This run uses the ASAP7 PDK with modified .lib files. The gates' delay, capacitance and power values were changed, so the results differ from those of the original ASAP7. The other PDK files (.lef, .gds, wire RC) are unchanged.

<file path="src/rtl/int_divider.sv">
// int_divider
//   Iterative RV32M-style integer divider (DIV, DIVU, REM, REMU). Operands are
//   captured on the accepting edge. The first RUN cycle loads the magnitudes.
//   WIDTH restoring shift-subtract steps follow, one quotient bit per cycle,
//   MSB first. FIX applies sign correction and the divide-by-zero / signed
//   overflow results. DONE presents the result for one cycle.
//
//   A result is reported WIDTH+2 edges after the accepting edge.
//
//   Optional feature (macro INT_DIVIDER_EARLY_OUT_EN): divide-by-zero and
//   signed overflow go straight from accept to FIX. Their done then comes
//   1 edge after the accepting edge. With the macro undefined, every
//   operation takes the full latency.
//
// Ports
//   clk       in   rising-edge clock
//   rst_n     in   asynchronous active-low reset
//   start     in   request a new operation (sampled only when busy=0)
//   op        in   00 DIV, 01 DIVU, 10 REM, 11 REMU
//   dividend  in   numerator, captured with start
//   divisor   in   denominator, captured with start
//   busy      out  operation in flight (RUN or FIX)
//   done      out  one-cycle pulse, result valid
//   result    out  quotient or remainder, held until the next accepted start
module int_divider #(
  parameter int WIDTH = 32
) (
  input  logic             clk,
  input  logic             rst_n,
  input  logic             start,
  input  logic [1:0]       op,
  input  logic [WIDTH-1:0] dividend,
  input  logic [WIDTH-1:0] divisor,
  output logic             busy,
  output logic             done,
  output logic [WIDTH-1:0] result
);

  localparam int               CNT_W   = $clog2(WIDTH + 1);
  localparam logic [WIDTH-1:0] MIN_NEG = {1'b1, {(WIDTH-1){1'b0}}};

  typedef enum logic [1:0] {
    IDLE = 2'd0,
    RUN  = 2'd1,
    FIX  = 2'd2,
    DONE = 2'd3
  } state_t;

  state_t           state_q, state_d;
  logic [CNT_W-1:0] cnt_q, cnt_d;
  logic [1:0]       op_q, op_d;
  logic [WIDTH-1:0] dvd_q, dvd_d;
  logic [WIDTH-1:0] dvs_q, dvs_d;
  logic [WIDTH-1:0] rem_q, rem_d;
  logic [WIDTH-1:0] quo_q, quo_d;
  logic [WIDTH-1:0] result_q, result_d;

  logic             signed_op;
  logic [WIDTH-1:0] dvd_mag;
  logic [WIDTH-1:0] dvs_mag;
  logic [WIDTH:0]   rem_shift;
  logic [WIDTH:0]   trial;
  logic [WIDTH-1:0] fix_val;

  // Two's-complement negate when neg is set.
  function automatic logic [WIDTH-1:0] cond_neg(input logic [WIDTH-1:0] v,
                                                input logic             neg);
    return neg ? (~v + WIDTH'(1)) : v;
  endfunction

  // Cases whose result does not come from the shift-subtract loop.
  function automatic logic is_special(input logic [1:0]       o,
                                      input logic [WIDTH-1:0] a,
                                      input logic [WIDTH-1:0] b);
    return (b == '0) || (!o[0] && (a == MIN_NEG) && (b == '1));
  endfunction

  // op[0]=0 selects the signed flavours (DIV, REM).
  assign signed_op = ~op_q[0];
  assign dvd_mag   = cond_neg(dvd_q, signed_op & dvd_q[WIDTH-1]);
  assign dvs_mag   = cond_neg(dvs_q, signed_op & dvs_q[WIDTH-1]);

  // The WIDTH+1-bit partial remainder is the stored remainder shifted left,
  // with the next dividend bit taken from the top of the quotient register.
  assign rem_shift = {rem_q, quo_q[WIDTH-1]};
  assign trial     = rem_shift - {1'b0, dvs_mag};

  always_comb begin
    fix_val = '0;
    if (dvs_q == '0) begin
      fix_val = op_q[1] ? dvd_q : '1;
    end else if (is_special(op_q, dvd_q, dvs_q)) begin
      fix_val = op_q[1] ? '0 : dvd_q;
    end else if (op_q[1]) begin
      fix_val = cond_neg(rem_q, signed_op & dvd_q[WIDTH-1]);
    end else begin
      fix_val = cond_neg(quo_q, signed_op & (dvd_q[WIDTH-1] ^ dvs_q[WIDTH-1]));
    end
  end

  always_comb begin
    state_d  = state_q;
    cnt_d    = cnt_q;
    op_d     = op_q;
    dvd_d    = dvd_q;
    dvs_d    = dvs_q;
    rem_d    = rem_q;
    quo_d    = quo_q;
    result_d = result_q;

    unique case (state_q)
      IDLE, DONE: begin
        if (start) begin
          op_d  = op;
          dvd_d = dividend;
          dvs_d = divisor;
          rem_d = '0;
          quo_d = '0;
          cnt_d = '0;
`ifdef INT_DIVIDER_EARLY_OUT_EN
          state_d = is_special(op, dividend, divisor) ? FIX : RUN;
`else
          state_d = RUN;
`endif
        end else begin
          state_d = IDLE;
        end
      end

      RUN: begin
        if (cnt_q == '0) begin
          // Load step: quotient register starts out holding |dividend|.
          rem_d = '0;
          quo_d = dvd_mag;
          cnt_d = cnt_q + CNT_W'(1);
        end else begin
          // Restore (keep shifted value) when the trial subtract underflows.
          rem_d = trial[WIDTH] ? rem_shift[WIDTH-1:0] : trial[WIDTH-1:0];
          quo_d = {quo_q[WIDTH-2:0], ~trial[WIDTH]};
          if (cnt_q == CNT_W'(WIDTH)) begin
            state_d = FIX;
          end else begin
            cnt_d = cnt_q + CNT_W'(1);
          end
        end
      end

      FIX: begin
        result_d = fix_val;
        state_d  = DONE;
      end

      default: state_d = IDLE;
    endcase
  end

  always_ff @(posedge clk or negedge rst_n) begin
    if (!rst_n) begin
      state_q  <= IDLE;
      cnt_q    <= '0;
      op_q     <= '0;
      dvd_q    <= '0;
      dvs_q    <= '0;
      rem_q    <= '0;
      quo_q    <= '0;
      result_q <= '0;
    end else begin
      state_q  <= state_d;
      cnt_q    <= cnt_d;
      op_q     <= op_d;
      dvd_q    <= dvd_d;
      dvs_q    <= dvs_d;
      rem_q    <= rem_d;
      quo_q    <= quo_d;
      result_q <= result_d;
    end
  end

  assign busy   = (state_q == RUN) || (state_q == FIX);
  assign done   = (state_q == DONE);
  assign result = result_q;

endmodule

</file>
<file path="config.mk">
export PLATFORM = asap7
export DESIGN_NAME = int_divider
export DESIGN_NICKNAME = d
export VERILOG_FILES = /design/src/rtl/int_divider.sv
export SDC_FILE = /design/constraint.sdc
export NUM_CORES = 1
export LEC_CHECK = 0
export BUFFER_PORTS_ARGS = -buffer_cell BUFx2_ASAP7_75t_R
export CORE_ASPECT_RATIO = 1.75
export CORE_MARGIN = 3
export CORE_UTILIZATION = 50
export CORNER = WC
export CTS_CLUSTER_DIAMETER = 25
export DETAILED_ROUTE_END_ITERATION = 10
export GPL_ROUTABILITY_DRIVEN = 0
export PLACE_DENSITY = 0.75
export SYNTH_ARGS = -nofsm -noshare
export SYNTH_HDL_FRONTEND = slang
export SYNTH_SLANG_ARGS = --single-unit
export WC_NLDM_LIB_FILES = /design/modified/asap7sc7p5t_AO_RVT_SS_nldm_211120.lib /design/modified/asap7sc7p5t_INVBUF_RVT_SS_nldm_220122.lib /design/modified/asap7sc7p5t_OA_RVT_SS_nldm_211120.lib /design/modified/asap7sc7p5t_SIMPLE_RVT_SS_nldm_211120.lib /design/modified/asap7sc7p5t_SEQ_RVT_SS_nldm_220123.lib
</file>
<file path="constraint.sdc">
# times in ps, capacitances in fF
create_clock -name clk -period 695 [get_ports clk]
set_clock_uncertainty 20 [all_clocks]
set_input_delay 69.5 -clock clk [delete_from_list [all_inputs] [get_ports clk]]
set_output_delay 69.5 -clock clk [all_outputs]
set_load 1 [all_outputs]
</file>
<file path="asap7_excerpts/config.mk">
# From asap7/config.mk (excerpt)
# The design's config.mk overrides what is set with ?=.
export DONT_USE_CELLS          = *x1p*_ASAP7* *xp*_ASAP7*
export DONT_USE_CELLS          += SDF* ICG*
export IO_PLACER_H             ?= M4
export IO_PLACER_V             ?= M5
export PLACE_DENSITY ?= 0.60
export MIN_ROUTING_LAYER       ?= M2
export MIN_CLK_ROUTING_LAYER   ?= M4
export MAX_ROUTING_LAYER       ?= M7
</file>
<file path="asap7_excerpts/tech.lef">
# From asap7/lef/asap7_tech_1x_201209.lef (excerpt)
LAYER M2
  TYPE ROUTING ;
  DIRECTION HORIZONTAL ;
  WIDTH 0.018 ;
  PITCH 0.045 0.036 ;
END M2
LAYER M3
  TYPE ROUTING ;
  DIRECTION VERTICAL ;
  PITCH 0.036 ;
  WIDTH 0.018 ;
END M3
LAYER M4
  TYPE ROUTING ;
  DIRECTION HORIZONTAL ;
  PITCH 0.048 ;
  WIDTH 0.024 ;
END M4
LAYER M5
  TYPE ROUTING ;
  DIRECTION VERTICAL ;
  PITCH 0.048 ;
  WIDTH 0.024 ;
END M5
LAYER M6
  TYPE ROUTING ;
  DIRECTION HORIZONTAL ;
  PITCH 0.064 ;
  WIDTH 0.032 ;
END M6
LAYER M7
  TYPE ROUTING ;
  DIRECTION VERTICAL ;
  PITCH 0.064 ;
  WIDTH 0.032 ;
  TYPE ROUTING ;
  DIRECTION VERTICAL ;
END M7
# From asap7/lef/asap7sc7p5t_28_R_1x_220121a.lef (excerpt)
SITE asap7sc7p5t
  CLASS CORE ;
  SIZE 0.054 BY 0.270 ;
END asap7sc7p5t
</file>
<file path="asap7_excerpts/setRC.tcl">
# From asap7/setRC.tcl (excerpt)
# kohm/um and fF/um, for estimates until the routed wires are extracted.
set_layer_rc -layer M2 -resistance 4.62311E-02 -capacitance 1.84542E-01
set_layer_rc -layer M3 -resistance 3.63251E-02 -capacitance 1.53955E-01
set_layer_rc -layer M4 -resistance 2.03083E-02 -capacitance 1.89434E-01
set_layer_rc -layer M5 -resistance 1.93005E-02 -capacitance 1.71593E-01
set_layer_rc -layer M6 -resistance 1.18619E-02 -capacitance 1.76146E-01
set_layer_rc -layer M7 -resistance 1.25311E-02 -capacitance 1.47030E-01
set_wire_rc -signal -resistance 3.23151E-02 -capacitance 1.73323E-01
set_wire_rc -clock -resistance 5.13971E-02 -capacitance 1.44549E-01
</file>
<file path="asap7_excerpts/modified/cells.lib">
/* modified .lib: these are not the original PDK's values */
/* Excerpt of the modified library that the flow read. Cells: for some kinds of gate, the type with
   the most total area after synthesis of run 1. Some cells of the worst setup path after layout of
   run 1 are included. Delay tables are given for some arcs of that path, cut to the rows and
   columns near its slews and loads. Where several tables fit an arc's edges, the slowest sets its
   delay; tables that set no delay on this path are left out. Further tables are examples, with
   their first few index points only. All files have the units and conditions of the first.
   Everything else is left out. */
/* /design/modified/asap7sc7p5t_AO_RVT_SS_nldm_211120.lib (modified) */
library (asap7sc7p5t_AO_RVT_SS_nldm_211120) {
  delay_model : table_lookup;
  capacitive_load_unit (1,ff);
  leakage_power_unit : "1pW";
  time_unit : "1ps";
  voltage_unit : "1V";
  nom_voltage : 0.63;
  lu_table_template (delay_template_7x7_x1) {
    variable_1 : input_net_transition;
    variable_2 : total_output_net_capacitance;
  }
  power_lut_template (power_template_7x7_x1) {
    variable_1 : input_transition_time;
    variable_2 : total_output_net_capacitance;
  }
  cell (AO21x1_ASAP7_75t_R) {
    area : 0.08748;
    leakage_power () {
      value : 1212.63;
    }
    pin (Y) {
      direction : output;
      function : "(A1 * A2) + (B)";
      internal_power () {
        related_pin : "B";
        when : "(!A1 * !A2)";
        rise_power (power_template_7x7_x1) {
          index_1 ("5, 10");
          index_2 ("0.72, 1.44, 2.88");
          values ( \
            "0.0941268, 0.0972146, 0.0995744", \
            "0.0914003, 0.0946076, 0.0971904" \
          );
        }
      }
    }
    pin (A1) {
      direction : input;
      capacitance : 0.432185;
    }
    pin (A2) {
      direction : input;
      capacitance : 0.443732;
    }
    pin (B) {
      direction : input;
      capacitance : 0.444478;
    }
  }
  cell (AO31x2_ASAP7_75t_R) {
    area : 0.23328;
    pin (Y) {
      direction : output;
      function : "(A1 * A2 * A3) + (B)";
      timing () {
        related_pin : "B";
        timing_sense : positive_unate;
        timing_type : combinational;
        when : "(A1 * A2 * !A3)";
        cell_fall (delay_template_7x7_x1) {
          index_1 ("10, 20");
          index_2 ("1.44, 2.88");
          values ( \
            "28.8009, 33.192", \
            "31.5627, 35.9432" \
          );
        }
      }
    }
    pin (A1) {
      direction : input;
      capacitance : 0.860874;
    }
    pin (A2) {
      direction : input;
      capacitance : 0.799857;
    }
    pin (A3) {
      direction : input;
      capacitance : 0.792021;
    }
    pin (B) {
      direction : input;
      capacitance : 0.721745;
    }
  }
}
/* /design/modified/asap7sc7p5t_INVBUF_RVT_SS_nldm_220122.lib (modified) */
library (asap7sc7p5t_INVBUF_RVT_SS_nldm_211120) {
  lu_table_template (delay_template_7x7_x1) {
    variable_1 : input_net_transition;
    variable_2 : total_output_net_capacitance;
  }
  cell (BUFx2_ASAP7_75t_R) {
    area : 0.0729;
    leakage_power () {
      value : 2376.23;
    }
    pin (Y) {
      direction : output;
      function : "A";
    }
    pin (A) {
      direction : input;
      capacitance : 0.369745;
    }
  }
  cell (BUFx6f_ASAP7_75t_R) {
    area : 0.1458;
    pin (Y) {
      direction : output;
      function : "A";
      timing () {
        related_pin : "A";
        timing_sense : positive_unate;
        timing_type : combinational;
        cell_rise (delay_template_7x7_x1) {
          index_1 ("20, 40");
          index_2 ("2.88, 5.76, 11.52");
          values ( \
            "19.0459, 21.7879, 26.6524", \
            "23.8559, 26.5805, 31.515" \
          );
        }
      }
    }
    pin (A) {
      direction : input;
      capacitance : 0.817045;
    }
  }
  cell (INVx1_ASAP7_75t_R) {
    area : 0.04374;
    leakage_power () {
      value : 693.015;
    }
    pin (Y) {
      direction : output;
      function : "!A";
      timing () {
        related_pin : "A";
        timing_sense : negative_unate;
        timing_type : combinational;
        cell_rise (delay_template_7x7_x1) {
          index_1 ("10, 20, 40");
          index_2 ("0.72, 1.44, 2.88");
          values ( \
            "7.84269, 11.0048, 17.213", \
            "10.1907, 13.4193, 19.6415", \
            "13.5124, 17.9736, 24.7269" \
          );
        }
      }
    }
    pin (A) {
      direction : input;
      capacitance : 0.428287;
    }
  }
}
/* /design/modified/asap7sc7p5t_OA_RVT_SS_nldm_211120.lib (modified) */
library (asap7sc7p5t_OA_RVT_SS_nldm_211120) {
  lu_table_template (delay_template_7x7_x1) {
    variable_1 : input_net_transition;
    variable_2 : total_output_net_capacitance;
  }
  cell (OA21x2_ASAP7_75t_R) {
    area : 0.10206;
    leakage_power () {
      value : 2570.55;
    }
    pin (Y) {
      direction : output;
      function : "(A1 * B) + (A2 * B)";
    }
    pin (A1) {
      direction : input;
      capacitance : 0.548915;
    }
    pin (A2) {
      direction : input;
      capacitance : 0.580929;
    }
    pin (B) {
      direction : input;
      capacitance : 0.568821;
    }
  }
  cell (OA22x2_ASAP7_75t_R) {
    area : 0.1458;
    pin (Y) {
      direction : output;
      function : "(A1 * B1) + (A1 * B2) + (A2 * B1) + (A2 * B2)";
      timing () {
        related_pin : "B2";
        timing_sense : positive_unate;
        timing_type : combinational;
        when : "(A1 * !A2 * !B1)";
        cell_fall (delay_template_7x7_x1) {
          index_1 ("20, 40, 80, 160");
          index_2 ("1.44, 2.88");
          values ( \
            "22.3054, 25.1759", \
            "25.6645, 28.4546", \
            "31.3614, 34.3093", \
            "39.3322, 42.4824" \
          );
        }
      }
    }
    pin (A1) {
      direction : input;
      capacitance : 0.540895;
    }
    pin (A2) {
      direction : input;
      capacitance : 0.581715;
    }
    pin (B1) {
      direction : input;
      capacitance : 0.493003;
    }
    pin (B2) {
      direction : input;
      capacitance : 0.549274;
    }
  }
}
/* /design/modified/asap7sc7p5t_SIMPLE_RVT_SS_nldm_211120.lib (modified) */
library (asap7sc7p5t_SIMPLE_RVT_SS_nldm_211120) {
  lu_table_template (delay_template_7x7_x1) {
    variable_1 : input_net_transition;
    variable_2 : total_output_net_capacitance;
  }
  power_lut_template (power_template_7x7_x1) {
    variable_1 : input_transition_time;
    variable_2 : total_output_net_capacitance;
  }
  cell (AND3x1_ASAP7_75t_R) {
    area : 0.08748;
    leakage_power () {
      value : 1990.3;
    }
    pin (Y) {
      direction : output;
      function : "(A * B * C)";
      timing () {
        related_pin : "C";
        timing_sense : positive_unate;
        timing_type : combinational;
        cell_rise (delay_template_7x7_x1) {
          index_1 ("20, 40, 80, 160");
          index_2 ("0.72, 1.44, 2.88");
          values ( \
            "36.7092, 42.4619, 52.4996", \
            "40.4091, 46.1842, 56.2012", \
            "46.3944, 52.3312, 62.6168", \
            "55.5357, 61.7504, 72.2357" \
          );
        }
      }
    }
    pin (A) {
      direction : input;
      capacitance : 0.460881;
    }
    pin (B) {
      direction : input;
      capacitance : 0.429352;
    }
    pin (C) {
      direction : input;
      capacitance : 0.428688;
    }
  }
  cell (FAx1_ASAP7_75t_R) {
    area : 0.20412;
    pin (CON) {
      direction : output;
      function : "(!A * !B) + (!A * !CI) + (!B * !CI)";
      timing () {
        related_pin : "B";
        timing_sense : negative_unate;
        timing_type : combinational;
        when : "(!A * CI)";
        cell_rise (delay_template_7x7_x1) {
          index_1 ("10, 20");
          index_2 ("2.88, 5.76");
          values ( \
            "39.4495, 63.3036", \
            "41.4586, 65.2626" \
          );
        }
      }
    }
    pin (SN) {
      direction : output;
      function : "(A * B * !CI) + (A * !B * CI) + (!A * B * CI) + (!A * !B * !CI)";
    }
    pin (A) {
      direction : input;
      capacitance : 1.36195;
    }
    pin (B) {
      direction : input;
      capacitance : 1.49021;
    }
    pin (CI) {
      direction : input;
      capacitance : 1.13084;
    }
  }
  cell (MAJx2_ASAP7_75t_R) {
    area : 0.13122;
    leakage_power () {
      value : 2098.71;
    }
    pin (Y) {
      direction : output;
      function : "(A * B) + (A * C) + (B * C)";
    }
    pin (A) {
      direction : input;
      capacitance : 0.450263;
    }
    pin (B) {
      direction : input;
      capacitance : 0.847446;
    }
    pin (C) {
      direction : input;
      capacitance : 0.714923;
    }
  }
  cell (NAND2x1_ASAP7_75t_R) {
    area : 0.08748;
    leakage_power () {
      value : 1417.66;
    }
    pin (Y) {
      direction : output;
      function : "(!A) + (!B)";
      timing () {
        related_pin : "A";
        timing_sense : negative_unate;
        timing_type : combinational;
        cell_rise (delay_template_7x7_x1) {
          index_1 ("5, 10, 20");
          index_2 ("0.72, 1.44, 2.88");
          values ( \
            "7.69906, 10.1403, 14.92", \
            "8.54474, 11.007, 15.8065", \
            "10.3643, 12.8116, 17.6113" \
          );
        }
      }
    }
    pin (A) {
      direction : input;
      capacitance : 0.721421;
    }
    pin (B) {
      direction : input;
      capacitance : 0.721066;
    }
  }
  cell (NOR2x1_ASAP7_75t_R) {
    area : 0.08748;
    leakage_power () {
      value : 1406.63;
    }
    pin (Y) {
      direction : output;
      function : "(!A * !B)";
      timing () {
        related_pin : "B";
        timing_sense : negative_unate;
        timing_type : combinational;
        cell_fall (delay_template_7x7_x1) {
          index_1 ("80, 160");
          index_2 ("0.72, 1.44, 2.88");
          values ( \
            "17.2942, 21.8368, 28.7524", \
            "23.832, 30.0282, 39.7735" \
          );
        }
      }
    }
    pin (A) {
      direction : input;
      capacitance : 1.02482;
    }
    pin (B) {
      direction : input;
      capacitance : 1.04166;
    }
  }
  cell (OR2x2_ASAP7_75t_R) {
    area : 0.08748;
    pin (Y) {
      direction : output;
      function : "(A) + (B)";
      timing () {
        related_pin : "A";
        timing_sense : positive_unate;
        timing_type : combinational;
        cell_rise (delay_template_7x7_x1) {
          index_1 ("10, 20, 40");
          index_2 ("11.52, 23.04");
          values ( \
            "34.2648, 54.6439", \
            "36.3274, 56.6814", \
            "40.2034, 60.6029" \
          );
        }
      }
    }
    pin (A) {
      direction : input;
      capacitance : 0.41627;
    }
    pin (B) {
      direction : input;
      capacitance : 0.428402;
    }
  }
  cell (OR3x1_ASAP7_75t_R) {
    area : 0.08748;
    leakage_power () {
      value : 937.357;
    }
    pin (Y) {
      direction : output;
      function : "(A) + (B) + (C)";
    }
    pin (A) {
      direction : input;
      capacitance : 0.483278;
    }
    pin (B) {
      direction : input;
      capacitance : 0.449595;
    }
    pin (C) {
      direction : input;
      capacitance : 0.450053;
    }
  }
  cell (TIEHIx1_ASAP7_75t_R) {
    area : 0.04374;
    leakage_power () {
      value : 0.947957;
    }
    pin (H) {
      direction : output;
      function : "1";
    }
  }
  cell (XNOR2x2_ASAP7_75t_R) {
    area : 0.16038;
    leakage_power () {
      value : 4231.15;
    }
    pin (Y) {
      direction : output;
      function : "(A * B) + (!A * !B)";
      timing () {
        related_pin : "B";
        timing_sense : negative_unate;
        timing_type : combinational;
        when : "!A";
        cell_fall (delay_template_7x7_x1) {
          index_1 ("20, 40");
          index_2 ("1.44, 2.88, 5.76");
          values ( \
            "50.3564, 55.3946, 63.5343", \
            "55.2289, 60.2753, 68.4074" \
          );
        }
      }
      internal_power () {
        related_pin : "B";
        when : "!A";
        rise_power (power_template_7x7_x1) {
          index_1 ("5, 10, 20");
          index_2 ("1.44, 2.88, 5.76");
          values ( \
            "0.292247, 0.296417, 0.300453", \
            "0.289573, 0.293655, 0.297707", \
            "0.286935, 0.291041, 0.295113" \
          );
        }
      }
    }
    pin (A) {
      direction : input;
      capacitance : 0.766862;
    }
    pin (B) {
      direction : input;
      capacitance : 0.729972;
    }
  }
}
/* /design/modified/asap7sc7p5t_SEQ_RVT_SS_nldm_220123.lib (modified) */
library (asap7sc7p5t_SEQ_RVT_SS_nldm_220123) {
  lu_table_template (delay_template_7x7) {
    variable_1 : input_net_transition;
    variable_2 : total_output_net_capacitance;
  }
  power_lut_template (passive_power_template_7x1) {
    variable_1 : input_transition_time;
  }
  cell (DFFASRHQNx1_ASAP7_75t_R) {
    area : 0.37908;
    leakage_power () {
      value : 2963.25;
    }
    pin (QN) {
      direction : output;
      function : "IQN";
      timing () {
        related_pin : "CLK";
        timing_sense : non_unate;
        timing_type : rising_edge;
        cell_fall (delay_template_7x7) {
          index_1 ("10, 20, 40");
          index_2 ("1.44, 2.88");
          values ( \
            "70.4947, 81.4275", \
            "73.3269, 84.2634", \
            "78.6432, 89.5872" \
          );
        }
      }
    }
    pin (CLK) {
      direction : input;
      capacitance : 0.442662;
      internal_power () {
        when : "(!D * !RESETN * !SETN * !QN)";
        rise_power (passive_power_template_7x1) {
          index_1 ("5, 10, 20");
          values ( \
            "0.252599, 0.250728, 0.247765" \
          );
        }
      }
    }
    pin (D) {
      direction : input;
      capacitance : 0.538367;
    }
    pin (RESETN) {
      direction : input;
      capacitance : 0.718106;
    }
    pin (SETN) {
      direction : input;
      capacitance : 1.04694;
    }
    ff (IQN,IQNN) {
      clear : "!SETN";
      clocked_on : "CLK";
      next_state : "!D";
      preset : "!RESETN";
    }
  }
}
</file>
The following results are with the modified .lib, not the original.
=== Yosys cells after proc, flatten, opt, wreduce, memory -nomap -nowiden ===
Cells that the tools add are included.
W data, S select, Z words.

* Output and inout bits: 34
* Logic and storage cells: 71
* Bits of input ports: 69
* Register bits after elaboration: 170

* Bitwise operators: 10
* $add $sub $neg: 6
* Muxes and demuxes: 23
* Reduce and logical (&&, ||, !) cells: 14
* Eq/ne operators: 10

{| class="wikitable"
|+ Operators with widths
! cell !! count
|-
| $mux W32 || 13
|-
| $add A32 B1 Y32 const B || 4
|-
| $not A32 Y32 || 4
|-
| $pmux W32 S2 || 2
|-
| $eq A32 B32 Y1 const B || 2
|-
| $sub A33 B32 Y33 || 1
|-
| $logic_not A32 Y1 || 1
|-
| $mux W6 || 3
|-
| $pmux W6 S2 || 1
|-
| $add A6 B1 Y6 const B || 1
|-
| $eq A6 B6 Y1 const B || 1
|-
| $logic_not A6 Y1 || 1
|-
| $ne A2 B2 Y1 const B || 3
|-
| $pmux W2 S3 || 1
|-
| $reduce_and A2 Y1 || 3
|-
| $eq A2 B2 Y1 const B || 2
|-
| $mux W2 || 2
|-
| $and A1 B1 Y1 || 3
|-
| $ne A3 B3 Y1 const B || 1
|-
| $reduce_and A3 Y1 || 1
|-
| $eq A2 B1 Y1 const B || 1
|-
| $logic_and A1 B1 Y1 || 2
|-
| $logic_not A2 Y1 || 1
|-
| $logic_or A1 B1 Y1 || 2
|-
| other kinds (6) || 7
|}

=== Longest topological paths before layout ===
Gate-level depths: netlist of run 1.

* Word-level depth: 7
* Depth in mapped cells: 19
* Gate-level depth less buffers: 15

=== Worst setup path after synthesis of run 1 ===
Ideal clock, no wire load.

* Path kind: register -> register
* Start point: reg op_q[0]
* End point: reg rem_q[10]
* Data required time: 650.1 ps
* Clock period less this slack: 665.6 ps
* Library setup time: 24.9 ps
* Stages on the path, launching flop included: 20
* Slack: 29.4 ps
* Arrival time: 620.7 ps
* Buffers on the path: 5
* Path through: DFFASRHQNx1 -> BUFx2 -> BUFx2 -> AND3x1 -> XNOR2x2 -> FAx1 -> NOR2x1 -> AO31x2 -> AO221x1 -> AOI21x1 -> AOI221x1 -> OA22x2 -> OR3x1 -> AND3x1 -> BUFx3 -> OR2x2 -> BUFx3 -> NAND2x1 -> AO32x1 -> BUFx2

* Word-level cells in the longest chain between the ends: 7

{| class="wikitable"
|+ Ends and longest elaborated chain
! item !! line !! source
|-
| start: declaration || 51 || <nowiki>logic [1:0] op_q, op_d;</nowiki>
|-
| start signal: assignment || 170 || <nowiki>op_q <= op_d;</nowiki>
|-
| $not A1 Y1 || 79 || <nowiki>assign signed_op = ~op_q[0];</nowiki>
|-
| $and A1 B1 Y1 || 81 || <nowiki>assign dvs_mag = cond_neg(dvs_q, signed_op & dvs_q[WIDTH-1]);</nowiki>
|-
| $mux W32 || 68 || <nowiki>return neg ? (~v + WIDTH'(1)) : v;</nowiki>
|-
| $sub A33 B32 Y33 || 86 || <nowiki>assign trial = rem_shift - {1'b0, dvs_mag};</nowiki>
|-
| $mux W32 || 138 || <nowiki>rem_d = trial[WIDTH] ? rem_shift[WIDTH-1:0] : trial[WIDTH-1:0];</nowiki>
|-
| $mux W32 || 131 || <nowiki>if (cnt_q == '0) begin</nowiki>
|-
| $pmux W32 S2 || 111 || <nowiki>unique case (state_q)</nowiki>
|-
| end signal: assignment || 173 || <nowiki>rem_q <= rem_d;</nowiki>
|-
| end: declaration || 54 || <nowiki>logic [WIDTH-1:0] rem_q, rem_d;</nowiki>
|}

Every way passes these cells.
A chain may end at the register's enable or synchronous reset.

=== Worst setup path after layout of run 1 ===
* Start point: reg dvs_q[0]
* End point: reg rem_q[1]

* Word-level cells in the longest chain between the ends: 7

{| class="wikitable"
|+ Ends and longest elaborated chain
! item !! line !! source
|-
| start: declaration || 53 || <nowiki>logic [WIDTH-1:0] dvs_q, dvs_d;</nowiki>
|-
| start signal: assignment || 172 || <nowiki>dvs_q <= dvs_d;</nowiki>
|-
| $not A32 Y32 || 68 ||
|-
| $add A32 B1 Y32 || 68 ||
|-
| $mux W32 (*) || 68 ||
|-
| $sub A33 B32 Y33 (*) || 86 ||
|-
| $mux W32 (*) || 138 ||
|-
| $mux W32 (*) || 131 ||
|-
| $pmux W32 S2 (*) || 111 ||
|}

Mark *: on every way between the ends. The rest lies on a longest branch, timed or not.

=== Use of the excerpt's cells after synthesis of run 1 ===
{| class="wikitable"
|+ Cells by type
! cell type !! count !! total area (µm²)
|-
| DFFASRHQNx1 || 170 || 64.444
|-
| AO21x1 || 229 || 20.033
|-
| XNOR2x2 || 98 || 15.717
|-
| BUFx2 || 204 || 14.872
|-
| NOR2x1 || 111 || 9.710
|-
| AND3x1 || 88 || 7.698
|-
| OR3x1 || 82 || 7.173
|-
| OA21x2 || 67 || 6.838
|-
| NAND2x1 || 70 || 6.124
|-
| INVx1 || 117 || 5.118
|-
| OR2x2 || 46 || 4.024
|-
| AO31x2 || 9 || 2.100
|-
| MAJx2 || 14 || 1.837
|-
| OA22x2 || 11 || 1.604
|-
| BUFx6f || 4 || 0.583
|-
| FAx1 || 2 || 0.408
|-
| TIEHIx1 || 1 || 0.044
|-
| types not in the excerpt (27) || 486 || 59.822
|-
| total || 1809 || 228.148
|}

=== Slew, load and delay along the final worst setup path of run 1 ===
Loads are pin plus wire capacitance. Wire resistance can move a delay away from a plain table lookup.

* Path kind: register -> register
* Launch clock arrival: 74.9 ps

{| class="wikitable"
|+ Arc by arc
! cell type !! timing arc !! transitions !! wire delay to the input (ps) !! input transition (ps) !! output load (fF) !! arc delay (ps)
|-
| DFFASRHQNx1 || CLK to QN || rise to fall || 0.0 || 16.5 || 1.93 || 76.0
|-
| INVx1 || A to Y || fall to rise || 0.1 || 39.1 || 1.15 || 16.0
|-
| AND3x1 || A to Y || rise to rise || 0.1 || 18.5 || 0.80 || 35.8
|-
| XNOR2x2 || B to Y || rise to fall || 0.1 || 20.7 || 1.59 || 51.0
|-
| FAx1 || B to CON || fall to rise || 0.1 || 17.6 || 3.60 || 46.8
|-
| NOR2x1 || B to Y || rise to fall || 0.2 || 85.4 || 0.87 || 18.7
|-
| AO31x2 || B to Y || fall to fall || 0.1 || 18.5 || 1.05 || 29.9
|-
| AO221x1 || B1 to Y || fall to fall || 0.1 || 11.4 || 1.03 || 42.4
|-
| AOI21x1 || A2 to Y || fall to rise || 0.1 || 21.1 || 3.37 || 33.7
|-
| AOI221x1 || A2 to Y || rise to fall || 0.7 || 56.1 || 2.99 || 52.0
|-
| OA22x2 || B2 to Y || fall to fall || 0.9 || 73.5 || 2.77 || 32.8
|-
| OR3x1 || B to Y || fall to fall || 0.8 || 14.2 || 1.44 || 27.4
|-
| AOI21x1 || A2 to Y || fall to rise || 0.2 || 14.5 || 2.02 || 24.2
|-
| BUFx6f || A to Y || rise to rise || 0.2 || 39.1 || 6.05 || 26.0
|-
| OR2x2 || A to Y || rise to rise || 0.9 || 16.4 || 13.05 || 37.2
|-
| AND3x1 || C to Y || rise to rise || 2.7 || 57.8 || 0.57 || 41.8
|-
| AO221x1 || C to Y || rise to rise || 0.1 || 21.1 || 0.71 || 29.2
|}

* Arrival time: 702.9 ps
* Data required time: 720.9 ps
* Slack: 17.9 ps

The following results are with the modified .lib, not the original.
==> run_results.csv, run 1 <==
group,metric,value,unit
place,io_buffers,102,
sta,slew_headroom,25.0,%
route,drc,0,
flow_run,cap_violations,0,
clocking,clock_path_buffers,2,
finish,nFillCells,2332,
route,via_count,17800,
synth,synth.distinct_cells,44,
route,drt-m2-wl,1630,microns
route,dr_wl_m4,542,microns
global_routing,grt.overflow.total,0,
worst_setup_path,criticalPathCategory,"reg -> reg",
place,dp_hpwl,4760,microns
worst_setup_path,critPathMaxStageDelay,76,ps
route,wl,5960,microns
power_and_ir_drop,vdd_drop_max,4500,uV
worst_setup_path,critPathBufInv,2,
die,coreArea,448,sq um
die,rows,103,
clocking,cts_setup_buffers,0,
synth,syn_area,228,sq um
clocking,insertion_delay,76,ps
worst_setup_path,crit_path_end_kind,"flop",
place,pre_cts_slack,28.0,ps
route,viasPerCell,8.01,
synth,yosysWarningCount,1,
clocking,htreeDepth,4,
sta,finalSetupViolCount,0,
synth,synthCells,1809,
synth,async_reset_ff_share,100,%
die,die_area,759,sq um
synth,synthFlopType,"DFFASRHQNx1",
global_routing,grt_pass1_vias,16300,
worst_setup_path,cp-start-kind,"flop",
synth,synth_seq_cells,170,
die,boundaryPins,103,
power_and_ir_drop,p_total,2.58,mW
die,initial_core_util,51.0,%
worst_setup_path,critPathMaxFanout,14,
synth,ys_seq_area_share,28.2,%
global_routing,grt_pass1_wl,8910,microns
sta,grt_setup_unrepaired,"no",
worst_setup_path,crit_family,"compound AO/OA/AOI/OAI gates",
clocking,cts_tree,"done",
finish,layout-drive-gt1-share,33.0,%
finish,fin_cells,2222,
worst_setup_path,cpMaxStageDelayCell,"DFFASRHQNx1",
clocking,cts.sinks,170,
clocking,clkTransAtPathRegs,16,ps
sta,period_share,97.4,%
route,postRouteAntennaNets,0,
route,wl_per_cell,2.68,microns
sta,fmax,1480,MHz
die,die_w,22.1,microns
min_path,hold_class,"in -> reg",
power_and_ir_drop,p_per_area,10100,nW/um^2
finish,antenna_cells,0,
sta,fin_setup_tns,0,ps
global_routing,grt_max_degree,99,
global_routing,grt.total_usage,9.22,%
sta,slew_viol_final,0,
sta,fin_ws,17.9,ps
route,m3_length,3290,microns
synth,synth.avg_cell_area,0.126,sq um
clocking,numCtsBuffers,17,
finish,nets,2074,
worst_setup_path,cp.arrival,703,ps
route,dr.pass1.iters,5,
route,first_iter_violations,405,
sta,hold_viol_final,0,
clocking,cts_root_buf,"BUFx8",
place,dpl.cell_count,2145,
finish,synthToLayoutAreaGrowth,12.4,%
sta,min_period,677,ps
worst_setup_path,cp.required,721,ps
status,status,"complete, no violations",
sta,tightestPinTransition,240,ps
die,die_h,34.3,microns
worst_setup_path,cp_cell_sequence,"INVx1 > AND3x1 > XNOR2x2 > FAx1 > NOR2x1 > AO31x2 > AO221x1 > AOI21x1 > AOI221x1 > OA22x2 > OR3x1 > AOI21x1 > BUFx6f > OR2x2 > AND3x1 > AO221x1",
power_and_ir_drop,leakage,2740,nW
## worst paths after layout
check / from / end / slack (ps) / depth (start not counted)
hold / removal: dividend[27] / dvd_q[27] / 3 / 2
setup / recovery: dvs_q[0] / rem_q[1] / 18 / 16
max in group asynchronous: rst_n / rem_q[28] / 545 / 3
setup reg to reg: dvs_q[0] / rem_q[1] / 18 / 16
min in group asynchronous: rst_n / dvd_q[15] / 17 / 3
hold reg to reg: result[5] / result[5] / 42 / 1
## metal layers
metal  part of all wire [%]  vias to the layer above  global-route usage (%)
M1                        -                     6583                       -
M2                       27                     9806                    15.7
M3                       55                     1178                    21.3
M4                      9.1                      215                    2.19
M5                      7.8                        4                    4.92
M6                    0.034                        4                  0.0325
M7                     0.37                        -                   0.297
## sequential cells by signal, indices dropped and copies added (netlist names)
| name | count |
|---|---|
| dvs_q | 32 |
| result | 32 |
| state_q | 2 |
| cnt_q | 6 |
| rem_q | 32 |
| op_q | 2 |
| dvd_q | 32 |
| quo_q | 32 |
## cell type report
cell class,count,area (sq um),share of cell area [%]
flip-flops and latches,170,64.4,25.1
clock inverters,15,4.30,1.68
well taps,206,6.01,2.34
tie cells,170,7.44,2.90
repair buffers,219,21.3,8.29
inverters,117,5.12,1.99
multi-input cells,1308,143,55.6
clock buffers,17,5.31,2.07
## layout by cell type, fill, tap and decap left out, types with 3 or more instances in the layout
master / instances
AOI211x1: 7
AO221x1: 9
NOR2x1: 111
INVx11: 3
AND4x1: 44
OR4x1: 35
AOI21x1: 41
OA21x2: 67
MAJx2: 14
AO211x2: 6
BUFx2: 146
OR2x2: 46
OA31x2: 5
XOR2x2: 35
AO22x1: 11
NAND2x1: 70
OAI21x1: 51
OR3x1: 82
AND2x2: 70
OA211x2: 37
AO31x2: 9
OA22x2: 11
AO21x1: 229
AO32x1: 36
OAI22x1: 31
AND5x1: 19
XNOR2x2: 98
INVx13: 4
AND5x2: 3
AND3x1: 88
TIEHIx1: 170
BUFx6f: 72
OA221x2: 3
BUFx16f: 16
INVx1: 117
DFFASRHQNx1: 170
OR5x1: 11
OA222x2: 6
NAND3x1: 11
## cell usage after synthesis (all sizes together) (6+ instances only)
master,number,area share [%]
NOR2,111,4.3
AO211,6,0.61
OR5,11,0.56
AO21,229,8.8
OR4,35,1.6
OA211,37,1.9
OA222,6,0.46
AOI211,7,0.54
BUF,213,7.0
XNOR2,98,6.9
AND4,46,2.1
OR2,46,1.8
NAND3,11,0.77
OAI21,51,2.6
AND3,90,3.5
OA21,67,3.0
AO221,9,0.58
OR3,82,3.1
XOR2,35,2.5
MAJ,14,0.81
NAND2,70,2.7
AO32,36,1.8
DFFASRHQN,170,28
OA22,11,0.70
AND2,70,2.7
AND5,22,1.4
AOI21,41,2.1
AO22,11,0.63
INV,117,2.2
OAI22,31,2.0
AO31,9,0.92
## worst register-to-register path: stages, from the launching register on
cell and delay (ps):
DFFASRHQNx1 76, INVx1 16, AND3x1 36, XNOR2x2 51
FAx1 47, NOR2x1 19, AO31x2 30, AO221x1 42
AOI21x1 34, AOI221x1 53, OA22x2 34, OR3x1 28
AOI21x1 24, BUFx6f 26, OR2x2 38, AND3x1 44
AO221x1 29
## timing repair
item                       CTS  global route
hold endpoints to repair    37            12
setup endpoints to repair    0             4
gates resized for setup      0             0
hold buffers                37             8
## power breakdown
group | internal, mW | leakage [nW] | switching, mW
logic | 0.919 | 2260 | 0.836
clock network | 0.162 | 202 | 0.117
registers | 0.417 | 280 | 0.129
total | 1.50 | 2740 | 1.08
## cells by family (layout without fill, tap and decap cells)
| group | after synthesis | after routing | synth area share (%) |
|---|---|---|---|
| xor gates and xnor gates | 133 | 133 | 9.35 |
| AOI/OAI and AO/OA | 563 | 563 | 27.7 |
| buffers and inverters | 330 | 368 | 9.21 |
| DFF | 170 | 170 | 28.2 |
| adders and majority gates | 16 | 16 | 0.984 |
| and+or+nand+nor | 596 | 596 | 24.5 |
| other | 1 | 170 | 0.0192 |
## metrics by stage
stage                     instance area [sq um]  hold WS (ps)  util, %
final                                       257          2.89     57.3
after global routing                        257        0.0813     57.3
after CTS                                   256        0.0561     57.2
after detailed placement                    244          43.4     54.4
after global placement                      244          42.9     54.4
after floorplan                             236          27.7        -
Note: power is estimated with default switching activity, not from simulation.
==> inputs of run 2 (changes only) <==
CTS_BUF_LIST = BUFx16f_ASAP7_75t_R   (was default)
The following results are with the modified .lib, not the original.
==> run 2 against run 1 <==
Compared with the run above: register-to-register slack better by 2 ps; clock power grew 2%; wire length decreased by 0.13%; non-clock buffer count decreased by 45; sequential power about the same; highest routed layer unchanged; critical endpoint unchanged.
==> run_results.csv, run 2 (synthesis results as in run 1) <==
group,metric,value,unit
route,first_iter_violations,423,
power_and_ir_drop,p_int,1.50,mW
global_routing,grt.overflow.total,0,
finish,synthToLayoutAreaGrowth,11.1,%
route,via_count,17600,
die,die_h,34.3,microns
finish,final_common_cell,"AO21x1",
place,io_buffers,102,
die,die_w,22.1,microns
die,rows,103,
clocking,htreeDepth,4,
power_and_ir_drop,vdd_drop_max,4500,uV
sta,period_share,97.2,%
worst_setup_path,critPathMaxFanout,14,
power_and_ir_drop,p_sw_share,41.8,%
sta,tightestPinTransition,250,ps
clocking,numCtsBuffers,17,
power_and_ir_drop,clkPwrFrac,11.0,%
worst_setup_path,rr_startpoint,"dvs_q[0]",
clocking,cts_setup_buffers,0,
power_and_ir_drop,p_per_area,10200,nW/um^2
sta,finalSetupViolCount,0,
clocking,clock_path_buffers,2,
sta,slew_viol_final,0,
route,dr_wl_m4,535,microns
route,m3_length,3310,microns
route,dr.pass1.iters,4,
route,viasPerCell,8.09,
flow_run,cap_violations,0,
clocking,holdBufCountCts,0,
clocking,clkTransAtPathRegs,16,ps
worst_setup_path,r2r_end,"rem_q[1]",
worst_setup_path,r2r_slack,20,ps
worst_setup_path,reg2reg_depth,16,
sta,grt_setup_unrepaired,"no",
sta,fmax,1480,MHz
clocking,insertion_delay,58,ps
worst_setup_path,cp.required,704,ps
clocking,cts_root_buf,"BUFx16f",
worst_setup_path,criticalPathCategory,"reg -> reg",
worst_setup_path,cp-startpoint,"dvs_q[0]",
route,drt-m2-wl,1630,microns
global_routing,grt_max_degree,99,
worst_setup_path,crit_path_end_kind,"flop",
route,postRouteAntennaNets,0,
die,boundaryPins,103,
worst_setup_path,cp.arrival,684,ps
die,initial_core_util,51.0,%
worst_setup_path,cp-start-kind,"flop",
finish,mostFrequentLayoutCells,"229 x AO21x1, 170 x DFFASRHQNx1, 170 x TIEHIx1",
power_and_ir_drop,p_comb_share,67.9,%
sta,hold_viol_final,0,
place,dpl.cell_count,2145,
finish,nFillCells,2341,
route,drc,0,
die,coreArea,448,sq um
global_routing,grt_pass1_wl,8870,microns
sta,slew_headroom,22.0,%
clocking,cts_tree,"done",
place,dp_hpwl,4760,microns
power_and_ir_drop,leakage,2690,nW
min_path,hold_class,"in -> async",
finish,fin_cells,2177,
sta,min_period,675,ps
power_and_ir_drop,switching_power,1.08,mW
global_routing,grt.total_usage,9.19,%
die,die_area,759,sq um
clocking,cts.sinks,170,
finish,layout-drive-gt1-share,31.5,%
power_and_ir_drop,seqPwrFrac,21.1,%
route,wl_per_cell,2.73,microns
global_routing,grt_pass1_vias,16100,
finish,antenna_cells,0,
sta,fin_setup_tns,0,ps
status,status,"complete, no violations",
route,wl,5950,microns
finish,nets,2029,
## run 2: cell count changes in the layout (fill, tap and decap cells not counted), sizes merged
cell,delta
BUF,-45
## run 2: power by group through the flow
stage               clock [mW]  sequential [mW]  combinational, mW
detailed placement           0            0.548               1.74
CTS                      0.285            0.545               1.74
global placement             0            0.546               1.72
finish                   0.285            0.546               1.75
floorplan                    0            0.463               1.58
global route             0.293            0.553               1.82
## run 2: worst max-delay path by stage
stage / endpoint / slack (ps) / depth (start not counted)
after floorplan: rem_q[10] / 29 / 19
after global placement: rem_q[13] / 44 / 16
after detailed placement: rem_q[1] / 28 / 16
after CTS: rem_q[1] / 20 / 16
after global routing: rem_q[1] / 2 / 16
final: rem_q[1] / 20 / 16
## run 2: final cells by class
type / instances / area (sq um) / share of cell area, %
Sequential cell: 170 / 64.4 / 25.4
Multi-Input combinational cell: 1308 / 143 / 56.3
Inverter: 117 / 5.12 / 2.02
Clock buffer: 17 / 5.45 / 2.15
Tie cell: 170 / 7.44 / 2.93
Tap cell: 206 / 6.01 / 2.37
Timing Repair Buffer: 174 / 18.0 / 7.09
Clock inverter: 15 / 4.30 / 1.70
## run 2: routing by layer
metal | GRT usage (%) | vias to the layer above | share of wire (%)
M7 | 0.0869 | - | 0.10
M6 | 0 | 2 | 0.017
M5 | 4.89 | 6 | 7.8
M4 | 2.17 | 227 | 9.0
M3 | 21.4 | 1092 | 56
M2 | 15.7 | 9798 | 27
M1 | - | 6493 | -
## run 2: stage by stage
stage	instance area (sq um)	util, %	total power, mW	setup slack (ps)	hold WS, ps
after global placement	244	54.4	2.26	44.4	42.9
after floorplan	236	-	2.05	29.4	27.7
after global routing	253	56.6	2.67	1.52	14.5
after detailed placement	244	54.4	2.29	28.0	43.4
after CTS	253	56.6	2.57	19.7	15.4
final	253	56.6	2.58	19.6	14.1
## run 2: critical path, cell delays in order, from the launching register on
cell and delay, ps:
DFFASRHQNx1 76, INVx1 16, AND3x1 36, XNOR2x2 51
FAx1 47, NOR2x1 19, AO31x2 30, AO221x1 42
AOI21x1 33, AOI221x1 51, OA22x2 32, OR3x1 28
AOI21x1 24, BUFx6f 26, OR2x2 38, AND3x1 42
AO221x1 29
## run 2: timing repair
action,CTS,global route
endpoints found under the setup margin,0,3
gates resized for setup,0,0
hold endpoints to repair,0,0
==> inputs of run 3 (changes only) <==
ABC_AREA = 1   (was default)
PLACE_DENSITY = 0.74   (was 0.75)
The following results are with the modified .lib, not the original.
==> run 3 against run 2 <==
Compared with the run above: register-to-register slack better by 110 ps; combinational power up 7%; first-iteration DRC count down 31%.
==> run_results.csv, run 3 <==
group,metric,value,unit
worst_setup_path,critPathBufInv,5,
clocking,cts.sinks,170,
flow_run,cap_violations,0,
synth,yosysWarningCount,1,
route,postRouteAntennaNets,0,
worst_setup_path,cpMaxStageDelayCell,"DFFASRHQNx1",
finish,final_common_cell,"NAND2x1",
sta,slew_viol_final,0,
synth,synth_top_area_share,24.4,%
route,dr.pass1.iters,4,
finish,layout-drive-gt1-share,14.6,%
worst_setup_path,r2r_end,"rem_q[28]",
route,wl,6190,microns
clocking,clkTransAtPathRegs,13,ps
finish,mostFrequentLayoutCells,"532 x NAND2x1, 464 x INVx1, 300 x OAI21x1",
synth,async_reset_ff_share,100,%
sta,finalSetupViolCount,0,
power_and_ir_drop,leakage,2740,nW
synth,yosys-top-cells-count,"532 x NAND2x1, 468 x INVx1, 300 x OAI21x1, 170 x DFFASRHQNx1, 169 x AO21x1",
die,die_h,36.4,microns
worst_setup_path,critPathMaxFanout,35,
synth,yosys-top-cells-area,"DFFASRHQNx1 24%, NAND2x1 18%, OAI21x1 13%",
synth,synthCells,2382,
global_routing,grt_pass1_vias,18100,
sta,period_share,81.7,%
min_path,hold_class,"in -> async",
clocking,insertion_delay,58,ps
die,rows,111,
die,die_area,851,sq um
worst_setup_path,rr_startpoint,"dvs_q[31]",
status,status,"complete, no violations",
sta,fin_ws,127,ps
power_and_ir_drop,p_per_area,9500,nW/um^2
place,pre_cts_slack,145,ps
place,dp_hpwl,5110,microns
route,via_count,19100,
die,die_w,23.4,microns
synth,synth.distinct_cells,39,
finish,fin_util,54.8,%
clocking,htreeDepth,4,
finish,synthToLayoutAreaGrowth,7.83,%
synth,synthFlopType,"DFFASRHQNx1",
sta,fin_setup_tns,0,ps
route,drc,0,
synth,synth.avg_cell_area,0.111,sq um
sta,fmax,1760,MHz
sta,min_period,568,ps
sta,tightestPinTransition,243,ps
global_routing,grt_pass1_wl,9520,microns
sta,grt_setup_unrepaired,"no",
clocking,cts_tree,"done",
clocking,holdBufCountCts,0,
die,coreArea,520,sq um
worst_setup_path,cp-start-kind,"flop",
synth,ys_seq_area_share,24.4,%
die,boundaryPins,103,
route,wl_per_cell,2.22,microns
worst_setup_path,cp.arrival,576,ps
synth,yosysTopAreaCell,"DFFASRHQNx1",
clocking,numCtsBuffers,17,
worst_setup_path,crit_path_end_kind,"flop",
route,first_iter_violations,292,
worst_setup_path,cp_common_cell,"NAND2x1",
finish,antenna_cells,0,
worst_setup_path,reg2reg_depth,24,
worst_setup_path,r2r_slack,127,ps
place,io_buffers,102,
worst_setup_path,cp_cell_sequence,"INVx2 > NAND2x2 > INVx5 > NAND2x1 > OAI22x1 > FAx1 > INVx1 > NOR2x1 > OAI21x1 > OAI21x1 > NAND3x1 > NAND2x1 > NAND2x1 > NAND2x1 > NAND2x1 > NAND2x2 > NAND2x1 > INVx2 > NAND2x1 > NAND3x1 > NAND2x2 > BUFx6f > OAI21x1 > OAI21x1",
worst_setup_path,critPathMaxStageDelay,80,ps
synth,yosysMostFrequentCell,"NAND2x1",
power_and_ir_drop,vdd_drop_max,4020,uV
worst_setup_path,crit_family,"simple AND/OR/NAND/NOR gates",
worst_setup_path,criticalPathCategory,"reg -> reg",
sta,hold_viol_final,0,
route,viasPerCell,6.87,
clocking,clock_path_buffers,2,
synth,synth_seq_cells,170,
global_routing,grt_max_degree,94,
global_routing,grt.overflow.total,0,
synth,syn_area,264,sq um
sta,slew_headroom,24.2,%
global_routing,grt.total_usage,8.70,%
clocking,cts_setup_buffers,0,
finish,nets,2621,
clocking,cts_resized,0,
power_and_ir_drop,p_total,2.71,mW
die,initial_core_util,50.8,%
clocking,cts_root_buf,"BUFx16f",
worst_setup_path,cp.required,703,ps
## run 3: changes by cell type in the layout (fill, tap and decap cells not counted), moves of 37 or more
cell,delta
OA211x2,-37
AND4x1,-39
AND3x1,-70
OA21x2,-45
NAND2x1,+462
OAI21x1,+249
NAND3x1,+97
INVx1,+347
BUFx6f,-54
AO21x1,-61
AOI21x1,-38
XNOR2x2,-94
## run 3: stage by stage
step,instance area (sq um),instances,hold WS [ps]
after global placement,276,2753,41.7
after detailed placement,276,2753,42.4
after floorplan,271,2551,27.7
final,285,2785,6.99
after CTS,285,2785,5.30
after global routing,285,2785,6.66
## run 3: worst max path at each step
| stage | from | to | slack (ps) | depth (start not counted) |
|---|---|---|---|---|
| CTS | dvs_q[31] | rem_q[28] | 136 | 24 |
| global placement | dvs_q[31] | rem_q[30] | 153 | 24 |
| detailed placement | dvs_q[31] | rem_q[28] | 145 | 24 |
| finish | dvs_q[31] | rem_q[28] | 127 | 24 |
| floorplan | dvs_q[31] | rem_q[3] | 229 | 27 |
| global route | dvs_q[31] | rem_q[28] | 116 | 24 |
## run 3: power breakdown
group | total, mW | switching [mW] | internal, mW
Sequential | 0.568 | 0.130 | 0.438
Clock | 0.258 | 0.102 | 0.155
Combinational | 1.88 | 1.18 | 0.702
Total | 2.71 | 1.41 | 1.29
## run 3: cell families after synthesis
logic type	Yosys count	synth area share (%)
adder cells (fa/ha/maj)	3	0.204
XOR/XNOR	43	2.61
AND/OR/NAND/NOR	996	38.0
other	1	0.0166
flip-flops	170	24.4
buffers and inverters	638	13.0
AO/OA/AOI/OAI	531	21.8
## run 3: layout make-up
type | count | area, sq um
tie cells | 170 | 7.44
repair buffers | 120 | 10.1
clock inverters | 15 | 3.15
clock buffers | 17 | 5.45
inverters | 498 | 22.4
fillers | 2819 | 235
well taps | 222 | 6.47
flip-flops and latches | 170 | 64.4
multi-input cells | 1573 | 165
## run 3: layer usage
layer / routed length (microns) / track usage, % / share of wire, %
M7: 0 / 0 / 0
M6: 0 / 0 / 0
M5: 214 / 2.40 / 3.5
M4: 465 / 1.64 / 7.5
M3: 3610 / 21.5 / 58
M2: 1900 / 15.9 / 31
